[src/rtl/lcd_cmd_arbiter.sv]
// lcd_cmd_arbiter: shares one LCD_Controller between two 9-bit {RS,DATA}
// command requesters. It issues the HD44780 init sequence after reset, then
// grants round-robin, with burst locking and a settle delay after every oDone.
// Optional build macro LCD_ARB_WDOG_EN adds a WAIT_DONE watchdog driving oERR.
module lcd_cmd_arbiter #(
    parameter int DLY_CYCLES  = 262142,
    parameter int WDOG_CYCLES = 1048575
) (
    input  logic       iCLK,
    input  logic       iRST,
    input  logic       iREQ0_VALID,
    input  logic [8:0] iREQ0_CMD,
    input  logic       iREQ0_LAST,
    output logic       oREQ0_RDY,
    input  logic       iREQ1_VALID,
    input  logic [8:0] iREQ1_CMD,
    input  logic       iREQ1_LAST,
    output logic       oREQ1_RDY,
    output logic [7:0] oLCD_DATA,
    output logic       oLCD_RS,
    output logic       oLCD_START,
    input  logic       iLCD_DONE,
    output logic       oINIT_DONE,
    output logic [1:0] oGRANT,
    output logic       oBUSY,
    output logic       oERR
);

    localparam int DLY_W = (DLY_CYCLES > 1) ? $clog2(DLY_CYCLES) : 1;

    if (DLY_CYCLES < 1 || WDOG_CYCLES < 1) begin : g_param_check
        $error("lcd_cmd_arbiter: DLY_CYCLES and WDOG_CYCLES must be at least 1");
    end

    typedef enum logic [1:0] {
        ST_INIT_ISSUE,
        ST_WAIT_DONE,
        ST_SETTLE,
        ST_ARB
    } state_t;

    state_t             state_q, state_d;
    logic [2:0]         idx_q, idx_d;
    logic [DLY_W-1:0]   cnt_q, cnt_d;
    logic               lock_q, lock_d;
    logic               lock_own_q, lock_own_d;
    logic               rr_q, rr_d;          // 1: requester 1 has priority
    logic [7:0]         data_q, data_d;
    logic               rs_q, rs_d;
    logic               start_q, start_d;
    logic               init_done_q, init_done_d;
    logic [1:0]         grant_q, grant_d;
    logic               sel0, sel1;

`ifdef LCD_ARB_WDOG_EN
    localparam int WD_W = (WDOG_CYCLES > 1) ? $clog2(WDOG_CYCLES) : 1;
    logic [WD_W-1:0]    wd_q, wd_d;
    logic               err_q, err_d;
`endif

    function automatic logic [7:0] init_cmd(input logic [2:0] idx);
        case (idx)
            3'd0:    init_cmd = 8'h38;  // 8-bit bus, 2 lines, 5x8 font
            3'd1:    init_cmd = 8'h0C;  // display on, cursor off
            3'd2:    init_cmd = 8'h01;  // clear
            3'd3:    init_cmd = 8'h06;  // entry mode: increment
            default: init_cmd = 8'h80;  // DDRAM address 0
        endcase
    endfunction

    // A held lock restricts eligibility to its owner; otherwise the requester
    // not served last wins a tie.
    assign sel0 = lock_q ? ~lock_own_q : (iREQ0_VALID & (~iREQ1_VALID | ~rr_q));
    assign sel1 = lock_q ?  lock_own_q : (iREQ1_VALID & (~iREQ0_VALID |  rr_q));

    assign oREQ0_RDY  = (state_q == ST_ARB) & sel0 & iREQ0_VALID;
    assign oREQ1_RDY  = (state_q == ST_ARB) & sel1 & iREQ1_VALID;
    assign oLCD_DATA  = data_q;
    assign oLCD_RS    = rs_q;
    assign oLCD_START = start_q;
    assign oINIT_DONE = init_done_q;
    assign oBUSY      = (state_q != ST_ARB);
    assign oGRANT     = (state_q == ST_ARB && !lock_q) ? 2'b00 : grant_q;
`ifdef LCD_ARB_WDOG_EN
    assign oERR       = err_q;
`else
    assign oERR       = 1'b0;
`endif

    // State and output registers; reset aborts any command in flight.
    always_ff @(posedge iCLK or posedge iRST) begin
        if (iRST) begin
            state_q     <= ST_INIT_ISSUE;
            idx_q       <= 3'd0;
            cnt_q       <= '0;
            lock_q      <= 1'b0;
            lock_own_q  <= 1'b0;
            rr_q        <= 1'b0;
            data_q      <= 8'h00;
            rs_q        <= 1'b0;
            start_q     <= 1'b0;
            init_done_q <= 1'b0;
            grant_q     <= 2'b00;
`ifdef LCD_ARB_WDOG_EN
            wd_q        <= '0;
            err_q       <= 1'b0;
`endif
        end else begin
            state_q     <= state_d;
            idx_q       <= idx_d;
            cnt_q       <= cnt_d;
            lock_q      <= lock_d;
            lock_own_q  <= lock_own_d;
            rr_q        <= rr_d;
            data_q      <= data_d;
            rs_q        <= rs_d;
            start_q     <= start_d;
            init_done_q <= init_done_d;
            grant_q     <= grant_d;
`ifdef LCD_ARB_WDOG_EN
            wd_q        <= wd_d;
            err_q       <= err_d;
`endif
        end
    end

    // Next-state logic: init sequencing, done handshake, settle delay, arbitration.
    always_comb begin
        state_d     = state_q;
        idx_d       = idx_q;
        cnt_d       = cnt_q;
        lock_d      = lock_q;
        lock_own_d  = lock_own_q;
        rr_d        = rr_q;
        data_d      = data_q;
        rs_d        = rs_q;
        start_d     = start_q;
        init_done_d = init_done_q;
        grant_d     = grant_q;
`ifdef LCD_ARB_WDOG_EN
        wd_d        = '0;
        err_d       = 1'b0;
`endif
        case (state_q)
            ST_INIT_ISSUE: begin
                data_d  = init_cmd(idx_q);
                rs_d    = 1'b0;
                start_d = 1'b1;
                state_d = ST_WAIT_DONE;
            end
            ST_WAIT_DONE: begin
                if (iLCD_DONE) begin
                    start_d = 1'b0;
                    cnt_d   = '0;
                    state_d = ST_SETTLE;
                end
`ifdef LCD_ARB_WDOG_EN
                else if (wd_q == WD_W'(WDOG_CYCLES - 1)) begin
                    // Treat a hung controller as done so the bus keeps moving.
                    start_d = 1'b0;
                    cnt_d   = '0;
                    err_d   = 1'b1;
                    state_d = ST_SETTLE;
                end else begin
                    wd_d = wd_q + 1'b1;
                end
`endif
            end
            ST_SETTLE: begin
                if (cnt_q == DLY_W'(DLY_CYCLES - 1)) begin
                    cnt_d = '0;
                    if (idx_q < 3'd4) begin
                        idx_d   = idx_q + 3'd1;
                        state_d = ST_INIT_ISSUE;
                    end else begin
                        init_done_d = 1'b1;
                        state_d     = ST_ARB;
                    end
                end else begin
                    cnt_d = cnt_q + 1'b1;
                end
            end
            ST_ARB: begin
                if (oREQ0_RDY) begin
                    data_d     = iREQ0_CMD[7:0];
                    rs_d       = iREQ0_CMD[8];
                    start_d    = 1'b1;
                    grant_d    = 2'b01;
                    rr_d       = 1'b1;
                    lock_d     = ~iREQ0_LAST;
                    lock_own_d = 1'b0;
                    state_d    = ST_WAIT_DONE;
                end else if (oREQ1_RDY) begin
                    data_d     = iREQ1_CMD[7:0];
                    rs_d       = iREQ1_CMD[8];
                    start_d    = 1'b1;
                    grant_d    = 2'b10;
                    rr_d       = 1'b0;
                    lock_d     = ~iREQ1_LAST;
                    lock_own_d = 1'b1;
                    state_d    = ST_WAIT_DONE;
                end
            end
            default: state_d = ST_INIT_ISSUE;
        endcase
    end

endmodule

[config.mk]
export PLATFORM = ihp-sg13g2
export DESIGN_NAME = lcd_cmd_arbiter
export DESIGN_NICKNAME = d
export VERILOG_FILES = /design/src/rtl/lcd_cmd_arbiter.sv
export SDC_FILE = /design/constraint.sdc
export NUM_CORES = 1
export LEC_CHECK = 0
export BUFFER_PORTS_ARGS = -buffer_cell sg13g2_buf_2
export CORE_ASPECT_RATIO = 0.7
export CORE_MARGIN = 22
export CORE_UTILIZATION = 45
export CTS_CLUSTER_SIZE = 4
export DETAILED_ROUTE_END_ITERATION = 8
export PLACE_DENSITY_LB_ADDON = 0.12
export SLEW_MARGIN = 15
export SYNTH_ARGS = -nofsm -noshare
export SYNTH_HDL_FRONTEND = slang
export SYNTH_SLANG_ARGS = --single-unit
[constraint.sdc]
create_clock -name iCLK -period 1.3 [get_ports iCLK]
set_input_delay 0.26 -clock iCLK [delete_from_list [all_inputs] [get_ports iCLK]]
set_output_delay 0.26 -clock iCLK [all_outputs]
set_load 0.02 [all_outputs]
Word level (Yosys, flattened, before mapping)
Index checks and enable logic that the tools add are counted.
Storage, ports and cells
  flip-flop bits (word level): 39
  bits in latches: 0
  bits in writable memories: 0
  bits in read-only memories: 0
  input bits: 25
  output and inout bits: 17
  word-level logic and storage cells: 85
  memories kept: 0
Operators by class
  add/sub/neg operators: 2
  $mul: 0
  divide/modulo/power cells: 0
  $lt $le $gt $ge: 1
  equality and inequality tests: 11
  shift operators: 0
  muxes and demuxes: 30
  bitwise gates (word level): 15
  reductions and logical operators: 15
Operators with widths (count)
  $mux W18: 2
  $pmux W18 S2: 1
  $pmux W8 S4: 1
  $add A18 B1 Y18 const B: 1
  $eq A18 B18 Y1 const B: 1
  $mux W2: 8
  $mux W8: 2
  $pmux W8 S2: 1
  $mux W1: 12
  $reduce_and A3 Y1: 4
  $pmux W2 S4: 1
  $not A1 Y1: 7
  $and A1 B1 Y1: 6
  $eq A3 B2 Y1 const B: 2
  $ne A2 B2 Y1 const B: 3
  $reduce_and A2 Y1: 3
  $reduce_bool A2 Y1: 3
  $eq A2 B2 Y1 const B: 2
  $add A3 B1 Y3 const B: 1
  $eq A3 B1 Y1 const B: 1
  $logic_not A3 Y1: 1
  $lt A3 B3 Y1 const B: 1
  $ne A3 B3 Y1 const B: 1
  $pmux W1 S3: 1
  7 further kinds: 8

Longest topological paths before layout
Gate-level depths: netlist of run 1.
  depth after elaboration: 9
  depth in mapped cells: 8
  depth with buffers taken out: 6

Worst setup path after synthesis of run 1
No wires, ideal clock.
  path type: flip-flop to flip-flop
  start point: register cnt_q[13]
  end point: register cnt_q[15]
  setup time: 0.119 ns
  arrival time: 1.053 ns
  required time: 1.181 ns
  setup slack: 0.128 ns
  cell stages (with the launch flop): 7
  path buffers: 1
  clock period less this slack: 1.172 ns
  cell sequence: dfrbpq_1 -> nand4_1 -> nor4_2 -> a21oi_2 -> buf_4 -> a21o_1 -> a21o_1
On the way
  longest elaborated chain between the ends: 3
  elaborated cells on any way between the ends: 4
  those cells by class: add/sub: 1; eq/ne: 1; mux: 2
Ends and longest elaborated chain
  start: declaration: RTL line 44  | logic [DLY_W-1:0] cnt_q, cnt_d;
  start signal: assignment: RTL line 111  | cnt_q <= cnt_d;
  $add A18 B1 Y18 / $eq A18 B18 Y1 (equally long branches): RTL line 180, 170
  $mux W18 (*): RTL line 170  | if (cnt_q == DLY_W'(DLY_CYCLES - 1)) begin
  $pmux W18 S2 (*): RTL line 144  | case (state_q)
Mark *: on every way between the ends. The rest lies on a longest branch, timed or not.
A chain may end at the register's enable or synchronous reset.

Worst setup path after layout of run 1
  start point: register lock_q
  end point: output oREQ0_RDY
On the way
  longest elaborated chain between the ends: 3
Ends and longest elaborated chain
  start: declaration: RTL line 45  | logic lock_q, lock_d;
  start signal: assignment: RTL line 112  | lock_q <= lock_d;
  $mux W1: RTL line 73  | assign sel0 = lock_q ? ~lock_own_q : (iREQ0_VALID & (~iREQ1_VALID | ~rr_q));
  $and A1 B1 Y1 (2 in a row): RTL line 76  | assign oREQ0_RDY = (state_q == ST_ARB) & sel0 & iREQ0_VALID;
  end: declaration: RTL line 14  | output logic oREQ0_RDY,
Every way passes these cells.

==> key figures, run 1 <==
Global routing
  • Initial antenna violation count: 0
  • GRT Resource Usage Total: 0.0575
  • Metal3 usage in global routing: 0.103
  • GR Layer Usage Metal4: 0
  • Metal2 GRT Util: 0.131
  • GRT overflow: 0
  • Number of global-route vias before repair: 2,056
  • GR peak layer: Metal2
  • First-pass GRT wire length: 11.9 mm
  • Pin count of the biggest net entering global routing: 9

Cells and area
  • Fraction of layout cells with a size suffix above 1: 0.228
  • Fin area: 4640 um2
  • Layout Nets: 348
  • Fillers: 487
  • Final core occ: 0.558
  • Finished Layout Cells: 324
  • Layout Area Growth over Synthesis: 21.4%
  • ANT cells: 0

Placement
  • GPL Wtd Cong: 0.499
  • IO buf count: 40
  • Final HPWL DP: a little over 6 mm
  • Dpl cell area: between 4000 and 5000 um2
  • Setup WS pre-CTS: roughly 0.055 ns
  • Dpl cells: 309

Setup path
  • CP Capture Point: oREQ0_RDY
  • Worst R2R End: cnt_q[7]$_DFFE_PP0P_
  • RR Startpoint: cnt_q[1]$_DFFE_PP0P_
  • Cells on worst reg2reg path: 6
  • Internal reg-to-reg setup slack: around 0.080 ns
  • WP data arrival: 0.97 ns
  • CP endpoint kind: output pin
  • CP startpoint kind: flop
  • CP startpoint: lock_q$_DFFE_PP0P_
  • Critical Path RT: 1.04 ns
  • Crit path kind: reg2out
  • Worst-path fanout max: 8

Timing
  • FMAX: 0.814 GHz
  • Final setup fails: 0
  • Relative slew slack: 0.905
  • Crit share post-route: 0.945
  • Hold Slack: 0.223 ns
  • Final setup TNS: 0 ns
  • Worst-Margin Slew: 0.239 ns
  • Fin. max-slew vios: 0
  • Final Critical Period: 1.23 ns
  • Final Hold Fails: 0
  • Final Worst Setup Slack: 0.0713 ns
  • Pins over their fanout limit: 0
  • RSZ-0062 raised after global routing: no
  • Skew final: roughly 0.0045 ns

Logic synthesis
  • Synth area leaders: dfrbpq_1 (47%), a21o_1 (7.0%), o21ai_1 (5.2%)
  • Largest family of logic cells by synthesized area: simple AND/OR/NAND/NOR gates
  • Post-Synthesis Cell Area: 3820 um2
  • Synth warnings: 1
  • Syn_area_per_cell: between 15 and 20 um2
  • Mapped Cells: 240
  • Yosys top cell area share: 0.474
  • Post-synthesis sequential area ratio: 0.474
  • Post-synthesis mux area share: 0.0475
  • Library cells used by synthesis: 32
  • Simple-Gate Fraction of Synth Area: 0.237
  • Xor and xnor area share after synthesis: 0.0114
  • Syn_nets: around 270
  • Seq cells post-synth: 37
  • Compound-Gate Fraction of Synth Area: 0.182
  • Cell taking the most area after synthesis: dfrbpq_1

Die
  • Die width: around 150 um
  • Row count: 20
  • Initial Util: 0.460
  • Die area: 18,700 um2
  • Die Ht: ~120 um
  • Tapcells inserted: 0
  • Top Ports: 42
  • Core Area: between 8000 and 9000 um2

Clock network
  • Root Driver: buf_4
  • Number of CTS-inserted buffers: 9
  • Clock Tree Buf Depth: 2
  • Worst skew pair latency: 0.23 ns
  • H-tree depth: 3
  • Clk slew on worst S/H paths: 0.04 ns
  • CTS tree: done
  • Total clock sinks: 37

Job
  • Max-Cap Viols: 0

Route
  • DR vias: 1,901
  • Post-DR wirelength/cell: 23.6 um
  • DR iter-0 viols: 111
  • Vias per cell: 5.87
  • First drt pass iteration count: 4
  • Final ANT Viol Nets: 0
  • # DRC: 0
  • Total Wirelength: 7.63 mm

Power
  • Max VDD drop: 7.36 mV
  • Total power: 3.86 mW
  • PwrDens: 833 nW/um2
  • Pleak: 248 nW

Min path
  • Hold-critical path depth: 3
  • Worst Hold Class: in2reg
  • Hold_sp: iREQ0_LAST

Status
  • Status: finished clean
critical path, stage by stage, from the launching register on:
cell      delay (ns)
dfrbpq_2        0.23
nand3b_1        0.10
nand3_1         0.12
buf_8           0.12
nor2_2          0.07
buf_2           0.11
report_power, final:
group	internal, mW	switching [mW]	total (mW)
registers	1.88	0.135	2.02
clock network	0.260	0.254	0.514
logic	0.587	0.745	1.33
total	2.73	1.13	3.86
cells in the mapped netlist:
cell type and instances:
buf_4 1, a21o_1 21, buf_1 6, o21ai_1 22, a21oi_2 2, nand3_1 11
nand2_1 21, a21oi_1 16, nor2_1 13, inv_1 14, nand2b_1 8, buf_8 1
a22oi_1 1, nand4_1 9, tielo 1, and2_1 3, a221oi_1 2, dfrbpq_1 37
nor2_2 2, and4_1 1, mux2_1 10, xnor2_1 1, nor4_1 1, or2_1 2
nor3_1 16, xor2_1 2, nor2b_1 7, a21o_2 1, buf_2 2, nor4_2 1
nor3_2 1, nand3b_1 4
sequential cells by signal (all words and copies together) (netlist names):
name / count
cnt_q: 18
oLCD_DATA: 8
idx_q: 3
state_q: 2
grant_q: 1
lock_own_q: 1
lock_q: 1
oINIT_DONE: 1
oLCD_RS: 1
oLCD_START: 1
cell type report:
type,instances,area [um2],area share
Sequential cell,37,1820,0.392
Multi-Input combinational cell,178,1840,0.397
Clock inverter,3,16.3,0.00352
Timing Repair Buffer,82,749,0.162
Clock buffer,9,131,0.0282
Tie cell,1,7.26,0.00156
Inverter,14,76.2,0.0164
placed cells by master, fill, tap and decap left out, types with 3 or more instances in the layout:
master    instances
buf_2            46
dfrbpq_1         34
buf_1            30
o21ai_1          22
nand2_1          21
a21o_1           21
inv_1            17
a21oi_1          16
nor3_1           15
buf_4            12
nand3_1          11
nor2_1           11
mux2_1           10
nand4_1           9
nand2b_1          8
nor2b_1           7
nor2_2            4
nand3b_1          4
and2_1            3
dfrbpq_2          3
buf_8             3
worst min path at each step:
stage,endpoint
2_1_floorplan,idx_q[0]$_DFFE_PP0P_
3_3_place_gp,oLCD_DATA[6]$_DFFE_PP0P_
3_5_place_dp,oINIT_DONE$_DFFE_PP0P_
4_1_cts,lock_q$_DFFE_PP0P_
5_1_grt,lock_q$_DFFE_PP0P_
6_report,lock_q$_DFFE_PP0P_
cell families after synthesis:
group	count (synthesis)
mux	10
other cells	1
flops	37
buf+inv	24
compound gates	65
simple gates	100
xor+xnor	3
metal layers:
metal	wire length, um	part of all wire
Metal4	114	0.015
Metal5	0	0
Metal2	3880	0.51
Metal3	3640	0.48
timing repair:
action | 4_1_cts | 5_1_grt
endpoints found under the setup margin | 3 | 17
hold buffers | 0 | 0
pin swaps | 0 | 1
gates cloned | 0 | 0
gates resized for setup | 2 | 4
setup buffers | 0 | 3
No activity file was read; power rests on OpenSTA's default activity.
==> inputs of run 2 (changes only) <==
CTS_BUF_LIST = sg13g2_buf_16   (was not set)
==> run 2 against run 1 <==
  * Via count shrank 0.47%
  * Combinational power is essentially flat
  * Die area is the same
  * Critical path depth grew 1
  * Global-route usage is essentially flat
  * Sequential cell count is the same
  * Clock power grew to 2.7 times the previous value
  * First-iteration DRC count shrank 27%
  * Maximum frequency grew 0.94%
==> key figures, run 2 (same netlist as run 1, synthesis figures left out) <==
Clock network
  • Clk slew on worst S/H paths: 0.02 ns
  • Total clock sinks: 37
  • Worst skew pair latency: ~0.16 ns
  • Number of CTS-inserted buffers: 9
  • CTS tree: done
  • Root Driver: buf_16
  • Hold Buf Count CTS: 0
  • H-tree depth: 3
  • Clock Tree Buf Depth: 2

Cells and area
  • Fin area: 4890 um2
  • Largest register by flop count: cnt_q
  • Max reg flops: 18
  • Fraction of layout cells with a size suffix above 1: 0.217
  • Most common cell after layout, fill and taps aside: buf_2
  • Final core occ: 0.589
  • Layout Area Growth over Synthesis: 28.0%
  • Most frequent cells in the layout: buf_2 (45), dfrbpq_1 (36), buf_1 (29)
  • Fillers: 460
  • ANT cells: 0
  • Layout Nets: 346

Timing
  • FMAX: 0.822 GHz
  • RSZ-0062 raised after global routing: no
  • Final setup TNS: 0 ns
  • Worst-Margin Slew: 0.238 ns
  • Final Hold Fails: 0
  • Crit share post-route: 0.936
  • Fin. max-slew vios: 0
  • Final Critical Period: roughly 1.2 ns
  • Final setup fails: 0
  • Relative slew slack: 0.905
  • Pins over their fanout limit: 0
  • Skew final: 0.00206 ns

Setup path
  • Crit path kind: reg2reg
  • Slowest cell delay on critical path: around 0.24 ns
  • Critical Path RT: 1.35 ns
  • Worst-path fanout max: 5
  • Cells along the critical path: buf_1 -> and4_1 -> nand3_1 -> or2_1 -> a21o_1 -> a21o_1
  • Slowest library cell on the worst path: and4_1
  • WP data arrival: between 1 and 1.5 ns
  • CP endpoint kind: flop
  • CP startpoint kind: flop
  • Most used cell, CP: a21o_1

Die
  • Die area: 18,700 um2
  • Die Ht: approximately 120 um
  • Row count: 20
  • Initial Util: 0.460
  • Die width: 154 um
  • Core Area: 8310 um2
  • Top Ports: 42
  • Tapcells inserted: 0

Route
  • Post-DR wirelength/cell: 23.6 um
  • Total Wirelength: 7.61 mm
  • DR iter-0 viols: 81
  • Metal2 Wirelength: 3.91 mm
  • DR vias: 1,892
  • Final ANT Viol Nets: 0
  • First drt pass iteration count: 4
  • Vias per cell: 5.88
  • Metal3 WL: between 3 and 4 mm
  • # DRC: 0
  • Metal4 WL post-DR: 68 um

Placement
  • Final HPWL DP: 6.04 mm
  • Dpl cell area: 4450 um2
  • IO buf count: 40
  • GPL Wtd Cong: 0.499

Power
  • Total power: 4.73 mW
  • Pleak: 244 nW
  • PwrDens: 966 nW/um2
  • Max VDD drop: 9.36 mV

Global routing
  • Initial antenna violation count: 0
  • First-pass GRT wire length: approximately 12 mm
  • Number of global-route vias before repair: between 2,000 and 2,500
  • GRT overflow: 0
  • GRT Resource Usage Total: 0.0576
  • Pin count of the biggest net entering global routing: 9

Job
  • Max-Cap Viols: 0

Status
  • Status: finished clean

Min path
  • Worst Hold Class: reg2reg
## run 2: changes by cell type in the layout (fill, tap and decap cells not counted)
cell      before  now
buf_1         30   29
buf_2         46   45
nor2_1        11   12
buf_4         12    3
nor2_2         4    3
dfrbpq_1      34   36
dfrbpq_2       3    1
buf_16         0    9
## run 2: per-stage QoR
step / instances / hold slack, ns / setup WS [ns]
2_1_floorplan: 240 / 0.285 / 0.128
3_3_place_gp: 309 / 0.272 / 0.106
3_5_place_dp: 309 / 0.276 / 0.0553
4_1_cts: 321 / 0.278 / 0.0416
5_1_grt: 322 / 0.283 / 0.00293
6_report: 322 / 0.280 / 0.0828
## run 2: critical path, delay by kind of cell (launching register included)
family          cells  cell delay [ns]
simple gates        3             0.55
compound gates      2             0.23
flops               1             0.20
buf+inv             1             0.13
## run 2: final cells by class
| type | count | area, um2 | share of cell area |
|---|---|---|---|
| clock buffers | 9 | 408 | 0.0834 |
| repair buffers | 80 | 733 | 0.150 |
| inverters | 14 | 76.2 | 0.0156 |
| multi-input cells | 178 | 1840 | 0.376 |
| flip-flops and latches | 37 | 1810 | 0.371 |
| clock inverters | 3 | 16.3 | 0.00334 |
| tie cells | 1 | 7.26 | 0.00148 |
## run 2: worst paths after layout
check / from / endpoint / slack, ns / depth (start not counted)
min in group asynchronous: iRST / cnt_q[9]$_DFFE_PP0P_ / 0.43 / 2
max reg2reg: cnt_q[1]$_DFFE_PP0P_ / cnt_q[7]$_DFFE_PP0P_ / 0.08 / 6
max: cnt_q[1]$_DFFE_PP0P_ / cnt_q[7]$_DFFE_PP0P_ / 0.08 / 6
min: oLCD_DATA[6]$_DFFE_PP0P_ / oLCD_DATA[6]$_DFFE_PP0P_ / 0.28 / 2
min reg2reg: oLCD_DATA[6]$_DFFE_PP0P_ / oLCD_DATA[6]$_DFFE_PP0P_ / 0.28 / 2
max in group asynchronous: iRST / cnt_q[13]$_DFFE_PP0P_ / 0.56 / 3
## run 2: routing by layer
metal,vias up,part of all wire,GRT usage
Metal1,1033,-,-
Metal2,848,0.51,0.133
Metal3,11,0.48,0.101
Metal4,0,0.0089,0
Metal5,-,0,0
## run 2: timing repair
action / in CTS / in global routing
resized for setup: 0 / 3
setup endpoints to repair: 0 / 16
setup buffers: 0 / 1
## run 2: report_power, final
group,internal (mW),switching [mW],total [mW]
logic,0.585,0.737,1.32
clock network,1.01,0.375,1.39
registers,1.88,0.136,2.02
